===== src/rtl/sprite_bounce.sv =====
// rtl/sprite_bounce.sv - bouncing rectangular sprite engine with registered per-pixel hit/colour
module sprite_bounce #(
   parameter int          H_ACTIVE  = 640,
   parameter int          V_ACTIVE  = 480,
   parameter int          SPR_W     = 16,
   parameter int          SPR_H     = 16,
   parameter int          STEP      = 2,
   parameter int          X0        = 100,
   parameter int          Y0        = 50,
   parameter int          FRAME_DIV = 1,
   parameter logic [5:0]  SPR_RGB   = 6'b110000,
   parameter logic [5:0]  BG_RGB    = 6'b000000
) (
   input  logic        clk,
   input  logic        rst_n,
   input  logic [9:0]  col,
   input  logic [9:0]  row,
   input  logic        valid,
   input  logic        VSYNC,
   input  logic        enable,
   output logic        hit,
   output logic [5:0]  rgb,
   output logic [9:0]  x_pos,
   output logic [9:0]  y_pos,
   output logic        frame_tick
);

   localparam logic [10:0] H_A   = 11'(H_ACTIVE);
   localparam logic [10:0] V_A   = 11'(V_ACTIVE);
   localparam logic [10:0] SW    = 11'(SPR_W);
   localparam logic [10:0] SH    = 11'(SPR_H);
   localparam logic [10:0] STP   = 11'(STEP);
   localparam logic [9:0]  X_RST = 10'(X0);
   localparam logic [9:0]  Y_RST = 10'(Y0);
   localparam logic [7:0]  FD_M1 = 8'(FRAME_DIV - 1);

   typedef enum logic [1:0] {
      IDLE   = 2'd0,
      UPD_X  = 2'd1,
      UPD_Y  = 2'd2,
      COMMIT = 2'd3
   } state_t;

   state_t      state;
   state_t      state_nx;
   logic        vsync_d;
   logic        frame_edge;
   logic [7:0]  fcnt;
   logic        upd_req;
   logic        dir_x;
   logic        dir_y;
   logic [10:0] x_step;
   logic [10:0] y_step;
   logic        hit_comb;

   // Returns {new_dir, new_pos}; dir 1 means moving toward larger coordinates.
   function automatic logic [10:0] next_axis(
      input logic [9:0]  p,
      input logic        d,
      input logic [10:0] span,
      input logic [10:0] size
   );
      logic [10:0] p11;
      p11 = {1'b0, p};
      if (d) begin
         if (p11 + STP + size >= span)
            return {1'b0, 10'(span - size)};
         else
            return {1'b1, 10'(p11 + STP)};
      end else begin
         if (p11 <= STP)
            return {1'b1, 10'd0};
         else
            return {1'b0, 10'(p11 - STP)};
      end
   endfunction

   assign frame_edge = vsync_d & ~VSYNC;
   assign upd_req    = frame_edge && (fcnt == FD_M1);
   assign x_step     = next_axis(x_pos, dir_x, H_A, SW);
   assign y_step     = next_axis(y_pos, dir_y, V_A, SH);

   always_ff @(posedge clk or negedge rst_n) begin
      if (!rst_n) begin
         vsync_d <= 1'b1;
         fcnt    <= 8'd0;
      end else begin
         vsync_d <= VSYNC;
         if (frame_edge)
            fcnt <= (fcnt == FD_M1) ? 8'd0 : fcnt + 8'd1;
      end
   end

   always_ff @(posedge clk or negedge rst_n) begin
      if (!rst_n)
         state <= IDLE;
      else
         state <= state_nx;
   end

   // Requests arriving outside IDLE are dropped; enable only gates the start.
   always_comb begin
      state_nx = state;
      case (state)
         IDLE:    if (upd_req && enable) state_nx = UPD_X;
         UPD_X:   state_nx = UPD_Y;
         UPD_Y:   state_nx = COMMIT;
         COMMIT:  state_nx = IDLE;
         default: state_nx = IDLE;
      endcase
   end

   always_ff @(posedge clk or negedge rst_n) begin
      if (!rst_n) begin
         x_pos      <= X_RST;
         y_pos      <= Y_RST;
         dir_x      <= 1'b1;
         dir_y      <= 1'b1;
         frame_tick <= 1'b0;
      end else begin
         frame_tick <= (state == COMMIT);
         if (state == UPD_X) begin
            x_pos <= x_step[9:0];
            dir_x <= x_step[10];
         end
         if (state == UPD_Y) begin
            y_pos <= y_step[9:0];
            dir_y <= y_step[10];
         end
      end
   end

   always_comb begin
      hit_comb = valid
               && ({1'b0, col} >= {1'b0, x_pos})
               && ({1'b0, col} <  {1'b0, x_pos} + SW)
               && ({1'b0, row} >= {1'b0, y_pos})
               && ({1'b0, row} <  {1'b0, y_pos} + SH);
   end

   always_ff @(posedge clk or negedge rst_n) begin
      if (!rst_n) begin
         hit <= 1'b0;
         rgb <= 6'd0;
      end else begin
         hit <= hit_comb;
         rgb <= !valid ? 6'd0 : (hit_comb ? SPR_RGB : BG_RGB);
      end
   end

endmodule


===== config.mk =====
export PLATFORM = asap7
export DESIGN_NAME = sprite_bounce
export DESIGN_NICKNAME = d
export VERILOG_FILES = /design/src/rtl/sprite_bounce.sv
export SDC_FILE = /design/constraint.sdc
export NUM_CORES = 1
export LEC_CHECK = 0
export BUFFER_PORTS_ARGS = -buffer_cell BUFx4_ASAP7_75t_R
export CAP_MARGIN = 25
export CORE_AREA = 1.5 1.5 12.3 9.3
export CORNER = BC
export CTS_CLUSTER_DIAMETER = 25
export DETAILED_ROUTE_END_ITERATION = 8
export DIE_AREA = 0 0 13.8 10.8
export PLACE_DENSITY = 0.91
export SLEW_MARGIN = 15
export SYNTH_ARGS = -nofsm -noshare
export SYNTH_HDL_FRONTEND = slang
export SYNTH_SLANG_ARGS = --single-unit

===== constraint.sdc =====
# times in ps, capacitances in fF
create_clock -name clk -period 261 [get_ports clk]
set_input_delay 26.1 -clock clk [delete_from_list [all_inputs] [get_ports clk]]
set_output_delay 26.1 -clock clk [all_outputs]
set_load 1 [all_outputs]

==> run_results.csv, run 1 <==
group,metric,value,unit
power_and_ir_drop,clkPwrFrac,15.0,%
synth,synth_flop_cell,"DFFASRHQNx1",
power_and_ir_drop,power,1.129,mW
route,vias,3807,
setup_path,cp.arrival,261,ps
synth,syn_area_per_cell,0.1239,µm²
finish,area_growth,16.30,%
die,die_w,13.80,µm
synth,ys_async_sr_fraction,100.0,%
synth,synthesis.instances,371,
grt,grt_max_degree,34,
min_path,worstHoldPathCells,2,
power_and_ir_drop,swShare,40.49,%
placement,port-buffer-count,44,
finish,postLayoutCoreUtil,65.81,%
timing,min_period_over_period,88.98,%
route,wl,956,µm
timing,hold_violations,0,
timing,fin_ws,28.77,ps
placement,post_dp_cell_area,52.27,µm²
grt,grt_first_pass_wirelength,1577,µm
timing,fin_skew,2.531,ps
synth,yosys_warnings,1,
die,core,81.24,µm²
timing,tightest_slew,78.75,ps
setup_path,reg2reg_slack,29,ps
power_and_ir_drop,internal_power,672.1,µW
synth,ys_seq_area_share,27.21,%
clock_network,cts_max_level,2,
setup_path,cp.depth,6,
synth,ys_types,44,
clock_network,cts_inserted_buffers,5,
power_and_ir_drop,powerDensity,21130,mW/mm²
timing,min_period,232.2,ps
power_and_ir_drop,comb_power_share,54.0,%
setup_path,max_stage_delay,72,ps
finish,drive_gt1_share,36.34,%
die,ioPinCount,53,
route,wire_per_inst,1.916,µm
timing,setup_viol,0,
placement,placed_cells,489,
die,dieHeight,10.80,µm
finish,n_antenna_cell,0,
finish,final_cells,499,
clock_network,clk_pin_slew,16,ps
setup_path,critPathLaunchType,"register",
clock_network,ctsLongestPathBuffers,2,
die,dieArea,149.0,µm²
finish,final_area,53.46,µm²
route,via_per_inst,7.629,
timing,finalMaxSlewViolations,0,
setup_path,worst_ep_required_time,290,ps
clock_network,cts_tree,"done",
power_and_ir_drop,power.switching,457.3,µW
min_path,hold_class,"in2reg",
route,drc,0,
timing,fin_setup_tns,0,ps
setup_path,critPathMaxFanout,13,
grt,grt_use_total,7.770,%
placement,place_ws,31.72,ps
clock_network,worstSkewPairLatency,41,ps
setup_path,r2r_cells,6,
timing,fmax,4306,MHz
synth,ys_ff_latch,33,
clock_network,root_buffer,"BUFx4",
setup_path,critPathSlowestCell,"DFFASRHQNx1",
timing,slew_headroom,75.39,%
setup_path,critPathKind,"reg2reg",
finish,final_nets,467,
setup_path,critical_path.cell_chain,"OR4x1 > MAJx2 > AOI22x1 > AO21x1 > AO21x1 > AND5x2",
setup_path,cpMostUsedCell,"AO21x1",
die,start_util,56.59,%
power_and_ir_drop,leakage,31.25,nW
route,detail-route-antenna-nets,0,
grt,grt-ovfl-total,0,
power_and_ir_drop,seqPwrFrac,31.0,%
route,firstDrtPassIters,4,
run,drv_cap,0,
setup_path,critPathTopFamily,"simple AND/OR/NAND/NOR gates",
placement,post-dp-hpwl,734.2,µm
clock_network,cts_sinks,33,
setup_path,crit_buf_inv,0,
die,rows,28,
run_status,status,"completed",
timing,rsz0062_at_grt,"no",
timing,timing.hold.ws,1.496,ps
setup_path,cp-end-kind,"register",
route,drtIter0Drc,145,
placement,routabilityCongestion,0.5814,
power_and_ir_drop,ir_drop,7.598,mV
clock_network,post-cts-setup-buffers,0,
clock_network,cts_resized,0,
grt,grt_pass1_vias,3410,
synth,netlist_area,45.97,µm²
-- kinds of logic after synthesis --
| family | count (synthesis) | share of synthesized area (%) |
|---|---|---|
| other cells | 2 | 0.1903 |
| buf+inv | 68 | 8.880 |
| xor+xnor | 12 | 4.186 |
| compound gates | 123 | 31.84 |
| simple gates | 127 | 25.98 |
| fa+ha+maj | 6 | 1.713 |
| flops | 33 | 27.21 |
-- flip-flops by register name (all words and copies together) (netlist names) --
| signal | count |
|---|---|
| dir_x | 1 |
| frame_tick | 1 |
| state | 2 |
| vsync_d | 1 |
| y_pos | 9 |
| fcnt | 8 |
| dir_y | 1 |
| hit | 1 |
| x_pos | 9 |
-- power by group through the flow --
stage	Combinational, mW	Clock, mW	Sequential (mW)
detailed placement	0.604	0	0.353
finish	0.610	0.169	0.350
global placement	0.595	0	0.350
floorplan	0.554	0	0.298
global route	0.634	0.176	0.356
CTS	0.607	0.169	0.349
-- cell usage after synthesis, types with 2 or more instances --
library cell	number	area share, %
AND2x2	21	4.0
AND3x1	25	4.8
AND4x1	9	2.0
AND5x1	4	1.0
AO21x1	28	5.3
AO221x1	9	2.9
AO32x1	6	1.5
AOI211x1	3	1.1
AOI21x1	10	2.5
AOI221x1	2	0.89
BUFx2	21	3.3
BUFx3	6	1.1
BUFx4f	3	0.76
DFFASRHQNx1	33	27
INVx1	37	3.5
MAJx2	6	1.7
NAND2x1	15	2.9
NOR2x1	14	2.7
OA211x2	14	3.6
OA21x2	20	4.4
OA222x2	2	0.76
OA22x2	3	0.95
OAI21x1	17	4.3
OAI22x1	3	0.95
OR2x2	10	1.9
OR3x1	15	2.9
OR4x1	8	1.8
XNOR2x2	5	1.7
XOR2x2	7	2.4
-- routing by layer --
metal	track usage (%)	share of wire, %	wire length [µm]
M6	0	0	0
M5	2.014	4.0	38
M4	2.063	12	113
M7	0	0	0
M2	18.79	37	352
M3	14.85	47	451
-- repair_timing --
item | CTS | global route
setup endpoints to repair | 0 | 0
endpoints found under the hold margin | 19 | 0
hold buffers | 2 | 0
-- layout by cell type (no fill, tap or decap), types with 5 or more instances in the layout --
cell	n
OA21x2	20
BUFx3	11
INVx1	37
XNOR2x2	5
TIELOx1	6
DFFASRHQNx1	33
AO221x1	9
BUFx4	49
NOR2x1	14
OR3x1	15
TIEHIx1	33
OA211x2	14
NAND2x1	15
AND3x1	25
AND2x2	21
AO21x1	28
OAI21x1	17
AOI21x1	10
AO32x1	6
AND4x1	9
OR2x2	10
MAJx2	6
XOR2x2	7
OR4x1	8
-- cell type report --
| type | count | area [µm²] |
|---|---|---|
| flip-flops and latches | 33 | 12.51 |
| multi-input cells | 268 | 29.29 |
| fillers | 416 | 27.77 |
| well taps | 56 | 1.633 |
| inverters | 38 | 1.677 |
| clock buffers | 8 | 1.050 |
| tie cells | 39 | 1.706 |
| repair buffers | 57 | 5.599 |
-- final timing paths --
path / end / startpoint
min in group asynchronous: fcnt[2] / rst_n
worst max register to register: hit / x_pos[4]
worst min-delay path: vsync_d / VSYNC
worst max-delay path: hit / x_pos[4]
max in group asynchronous: x_pos[6] / rst_n
worst min register to register: fcnt[0] / vsync_d
Note: power is estimated with default switching activity, not from simulation.
==> run 2: changes to the inputs <==
--- a/config.mk
+++ b/config.mk
@@ -7,12 +7,13 @@
 export LEC_CHECK = 0
 export BUFFER_PORTS_ARGS = -buffer_cell BUFx4_ASAP7_75t_R
 export CAP_MARGIN = 25
-export CORE_AREA = 1.5 1.5 12.3 9.3
+export CORE_AREA = 1.5 1.5 10.6 10.8
 export CORNER = BC
 export CTS_CLUSTER_DIAMETER = 25
 export DETAILED_ROUTE_END_ITERATION = 8
-export DIE_AREA = 0 0 13.8 10.8
-export PLACE_DENSITY = 0.91
+export DIE_AREA = 0 0 12.1 12.3
+export GPL_ROUTABILITY_DRIVEN = 0
+export PLACE_DENSITY = 0.9
 export SLEW_MARGIN = 15
 export SYNTH_ARGS = -nofsm -noshare
 export SYNTH_HDL_FRONTEND = slang
==> constraint.sdc (replaced) <==
# times in ps, capacitances in fF
create_clock -name clk -period 261 [get_ports clk]
set_input_delay 26.1 -clock clk [delete_from_list [all_inputs] [get_ports clk]]
set_output_delay 26.1 -clock clk [all_outputs]
set_load 10 [all_outputs]
==> run_results.csv, run 2 (synthesized netlist as in run 1, its figures left out) <==
group,metric,value,unit
run_status,status,"completed",
clock_network,cts_resized,0,
placement,port-buffer-count,44,
timing,min_period_over_period,86.32,%
route,detail-route-antenna-nets,0,
clock_network,cts_tree,"done",
die,dieHeight,12.30,µm
setup_path,r2r_cells,7,
power_and_ir_drop,comb_power_share,60.7,%
setup_path,critPathLaunchType,"register",
grt,grt_use_total,7.344,%
route,drc,0,
power_and_ir_drop,clkPwrFrac,9.5,%
power_and_ir_drop,ir_drop,6.368,mV
power_and_ir_drop,seqPwrFrac,29.8,%
timing,tightest_slew,74.58,ps
power_and_ir_drop,swShare,46.93,%
finish,drive_gt1_share,36.20,%
finish,area_growth,16.11,%
clock_network,root_buffer,"BUFx2",
finish,final_cells,510,
finish,reg_top3,"x_pos: 9 flops, y_pos: 9 flops, fcnt: 8 flops",
die,dieArea,148.8,µm²
die,core,83.28,µm²
finish,final_common_cell,"BUFx4",
grt,grt-ovfl-total,0,
die,start_util,55.20,%
timing,min_period,225.3,ps
finish,final_area,53.38,µm²
timing,fin_setup_tns,0,ps
run,drv_cap,0,
finish,final_cell_mix,"BUFx4, INVx1, DFFASRHQNx1, TIEHIx1, AO21x1",
placement,place_ws,39.43,ps
clock_network,cts_max_level,2,
timing,fmax,4439,MHz
setup_path,critPathKind,"reg2reg",
min_path,worstHoldPathCells,2,
route,drtIter0Drc,107,
placement,placed_cells,501,
clock_network,cts_inserted_buffers,5,
die,die_w,12.10,µm
power_and_ir_drop,power,1.162,mW
min_path,hold_class,"in2reg",
setup_path,cp.arrival,250,ps
finish,n_antenna_cell,0,
timing,timing.hold.ws,4.638,ps
die,ioPinCount,53,
timing,setup_viol,0,
route,vias,3774,
grt,grt_max_degree,34,
clock_network,clk_pin_slew,23,ps
route,firstDrtPassIters,4,
setup_path,cp-end-kind,"register",
grt,grt_first_pass_wirelength,1527,µm
setup_path,critPathMaxFanout,8,
route,wire_per_inst,1.784,µm
grt,grt_pass1_vias,3432,
clock_network,post-cts-setup-buffers,0,
route,wl,910,µm
route,via_per_inst,7.400,
timing,slew_headroom,76.69,%
finish,postLayoutCoreUtil,64.09,%
timing,fin_skew,3.566,ps
die,rows,34,
setup_path,worst_ep_required_time,286,ps
clock_network,cts_sinks,33,
timing,hold_violations,0,
clock_network,ctsLongestPathBuffers,2,
power_and_ir_drop,powerDensity,21780,mW/mm²
timing,finalMaxSlewViolations,0,
clock_network,worstSkewPairLatency,37,ps
finish,final_nets,467,
timing,rsz0062_at_grt,"no",
power_and_ir_drop,leakage,30.78,nW
power_and_ir_drop,internal_power,616.9,µW
placement,post-dp-hpwl,702.8,µm
timing,fin_ws,35.70,ps
power_and_ir_drop,power.switching,545.5,µW
placement,post_dp_cell_area,52.62,µm²
[run 2: routing by layer]
| metal | GRT usage [%] | wire length, µm | vias up |
|---|---|---|---|
| M1 | - | - | 1439 |
| M2 | 16.18 | 314 | 2038 |
| M3 | 15.85 | 475 | 255 |
| M4 | 1.350 | 87 | 42 |
| M5 | 2.022 | 33 | 0 |
| M6 | 0 | 0 | 0 |
| M7 | 0 | 0 | - |
[run 2: power by group through the flow]
stage                     logic [mW]  clock network (mW)  registers, mW
final                          0.706               0.110          0.346
after floorplan                0.653                   0          0.298
after global placement         0.694                   0          0.349
after detailed placement       0.703                   0          0.350
after global routing           0.732               0.117          0.353
after CTS                      0.705               0.112          0.345
[run 2: worst max-delay path, cell delays in order (launching register included)]
cell	delay, ps
DFFASRHQNx1	61
BUFx3	25
AND4x1	32
AND3x1	32
AOI21x1	10
OR3x1	23
AO21x1	18
AOI21x1	9
[run 2: worst paths after layout]
path | start | end | slack [ps]
setup / recovery | y_pos[4] | y_pos[8] | 36
hold / removal | VSYNC | vsync_d | 5
setup reg to reg | y_pos[4] | y_pos[8] | 36
hold reg to reg | state[0] | frame_tick | 50
max in group asynchronous | rst_n | x_pos[2] | 211
min in group asynchronous | rst_n | y_pos[2] | 7
[run 2: final cells by class]
cell class	count	area [µm²]
timing repair buffer	57	5.599
tie	39	1.706
inverter	38	1.677
fill	487	29.90
sequential	33	12.51
tap	68	1.983
clock buffer	7	0.6124
multi-input combinational	268	29.29
[run 2: repair_timing]
action                                  4_1_cts  5_1_grt
hold buffers                                  2        0
endpoints found under the setup margin        0        0
endpoints found under the hold margin        12        0
==> run 3: changes to the inputs <==
--- a/config.mk
+++ b/config.mk
@@ -7,13 +7,15 @@
 export LEC_CHECK = 0
 export BUFFER_PORTS_ARGS = -buffer_cell BUFx4_ASAP7_75t_R
 export CAP_MARGIN = 25
-export CORE_AREA = 1.5 1.5 10.6 10.8
+export CELL_PAD_IN_SITES_DETAIL_PLACEMENT = 0
+export CELL_PAD_IN_SITES_GLOBAL_PLACEMENT = 2
+export CORE_AREA = 1.5 1.5 12.8 13
 export CORNER = BC
 export CTS_CLUSTER_DIAMETER = 25
 export DETAILED_ROUTE_END_ITERATION = 8
-export DIE_AREA = 0 0 12.1 12.3
+export DIE_AREA = 0 0 14.3 14.5
 export GPL_ROUTABILITY_DRIVEN = 0
-export PLACE_DENSITY = 0.9
+export PLACE_DENSITY = 0.84
 export SLEW_MARGIN = 15
 export SYNTH_ARGS = -nofsm -noshare
 export SYNTH_HDL_FRONTEND = slang
==> run_results.csv, run 3 (synthesized netlist as in run 1, its figures left out) <==
group,metric,value,unit
grt,grt_pass1_vias,3343,
clock_network,root_buffer,"BUFx4",
route,wl_m3,459,µm
finish,final_nets,469,
route,wl,963,µm
timing,min_period,226.2,ps
finish,area_growth,17.98,%
grt,grt_use_total,5.566,%
route,wl_m4,65,µm
route,firstDrtPassIters,2,
die,dieArea,207.4,µm²
grt,grt_first_pass_wirelength,1582,µm
finish,n_antenna_cell,0,
finish,reg_top3,"x_pos: 9 flops, y_pos: 9 flops, fcnt: 8 flops",
clock_network,post-cts-setup-buffers,0,
power_and_ir_drop,power,1.193,mW
route,vias,3690,
placement,port-buffer-count,44,
power_and_ir_drop,leakage,31.13,nW
setup_path,critPathSlowestCell,"DFFASRHQNx1",
clock_network,cts_sinks,33,
clock_network,cts_resized,0,
clock_network,cts_tree,"done",
setup_path,critical_path.cell_chain,"OA211x2 > AO21x1 > OR4x1 > AO221x1 > OA221x2 > AND5x2",
clock_network,cts_max_level,2,
route,wl_m2,404,µm
clock_network,cts_hold_buf,2,
die,ioPinCount,53,
setup_path,worst_ep_required_time,299,ps
clock_network,worstSkewPairLatency,41,ps
die,start_util,35.92,%
setup_path,critPathTopFamily,"compound AO/OA/AOI/OAI gates",
timing,fin_skew,2.662,ps
placement,post-dp-hpwl,745.4,µm
die,dieHeight,14.50,µm
finish,final_common_cell,"BUFx4",
setup_path,cp.arrival,265,ps
setup_path,crit_buf_inv,0,
route,drc,0,
timing,setup_viol,0,
clock_network,clk_pin_slew,17,ps
grt,grt-ovfl-total,0,
timing,fin_setup_tns,0,ps
timing,hold_violations,0,
grt,grt_max_degree,34,
route,wire_per_inst,1.820,µm
timing,fmax,4421,MHz
timing,finalMaxSlewViolations,0,
timing,fin_ws,34.79,ps
timing,tightest_slew,79.29,ps
power_and_ir_drop,powerDensity,21990,mW/mm²
route,detail-route-antenna-nets,0,
run_status,status,"completed",
finish,final_cell_mix,"BUFx4, INVx1, DFFASRHQNx1, TIEHIx1, AO21x1",
setup_path,max_stage_delay,70,ps
setup_path,critPathLaunchType,"register",
finish,drive_gt1_share,36.63,%
timing,slew_headroom,75.22,%
timing,min_period_over_period,86.67,%
clock_network,cts_inserted_buffers,5,
setup_path,cp-end-kind,"register",
die,rows,42,
power_and_ir_drop,ir_drop,9.974,mV
run,drv_cap,0,
route,drtIter0Drc,103,
timing,rsz0062_at_grt,"no",
finish,fill_cells,724,
die,die_w,14.30,µm
die,core,128.0,µm²
setup_path,critPathMaxFanout,12,
setup_path,critPathKind,"reg2reg",
min_path,hold_class,"in2async",
finish,postLayoutCoreUtil,42.38,%
clock_network,ctsLongestPathBuffers,2,
route,via_per_inst,6.975,
placement,place_ws,36.17,ps
run 3: cell types whose count changed in the layout (fill, tap and decap cells not counted), sizes merged:
cell | previous run | this run
INV | 38 | 40
BUF | 64 | 65
run 3: through the flow:
stage | hold WS, ps | area, µm² | cells
2_1_floorplan | 0.3083 | 47.59 | 408
3_3_place_gp | 34.65 | 53.17 | 518
3_5_place_dp | 34.68 | 53.17 | 518
4_1_cts | 0.5007 | 54.16 | 528
5_1_grt | 4.613 | 54.24 | 529
6_report | 4.731 | 54.24 | 529
run 3: worst paths after layout:
| kind | from | to | slack, ps | cells past startpoint |
|---|---|---|---|---|
| worst max-delay path | y_pos[3] | hit | 35 | 6 |
| worst min-delay path | rst_n | y_pos[3] | 5 | 2 |
| worst max register to register | y_pos[3] | hit | 35 | 6 |
| worst min register to register | state[0] | frame_tick | 51 | 1 |
| max in group asynchronous | rst_n | vsync_d | 211 | 2 |
| min in group clk | enable | state[0] | 12 | 4 |
run 3: per-layer routing:
layer	up-vias	track usage, %	part of all wire [%]
M7	-	0	0
M6	0	0	0
M5	0	1.536	3.5
M4	36	1.295	6.7
M3	177	11.01	48
M2	2033	13.14	42
M1	1444	-	-
run 3: cell type report:
class	instances	area, µm²	share of cell area [%]
Clock buffer	6	0.6853	1.263
Clock inverter	2	0.1604	0.2957
Inverter	38	1.677	3.091
Multi-Input combinational cell	268	29.29	54.01
Sequential cell	33	12.51	23.06
Tap cell	84	2.449	4.516
Tie cell	39	1.706	3.145
Timing Repair Buffer	59	5.759	10.62
run 3: report_power, final:
group | total (mW) | internal [mW] | switching, mW
Clock | 0.138 | 0.0674 | 0.0706
Sequential | 0.343 | 0.246 | 0.0969
Combinational | 0.712 | 0.327 | 0.385
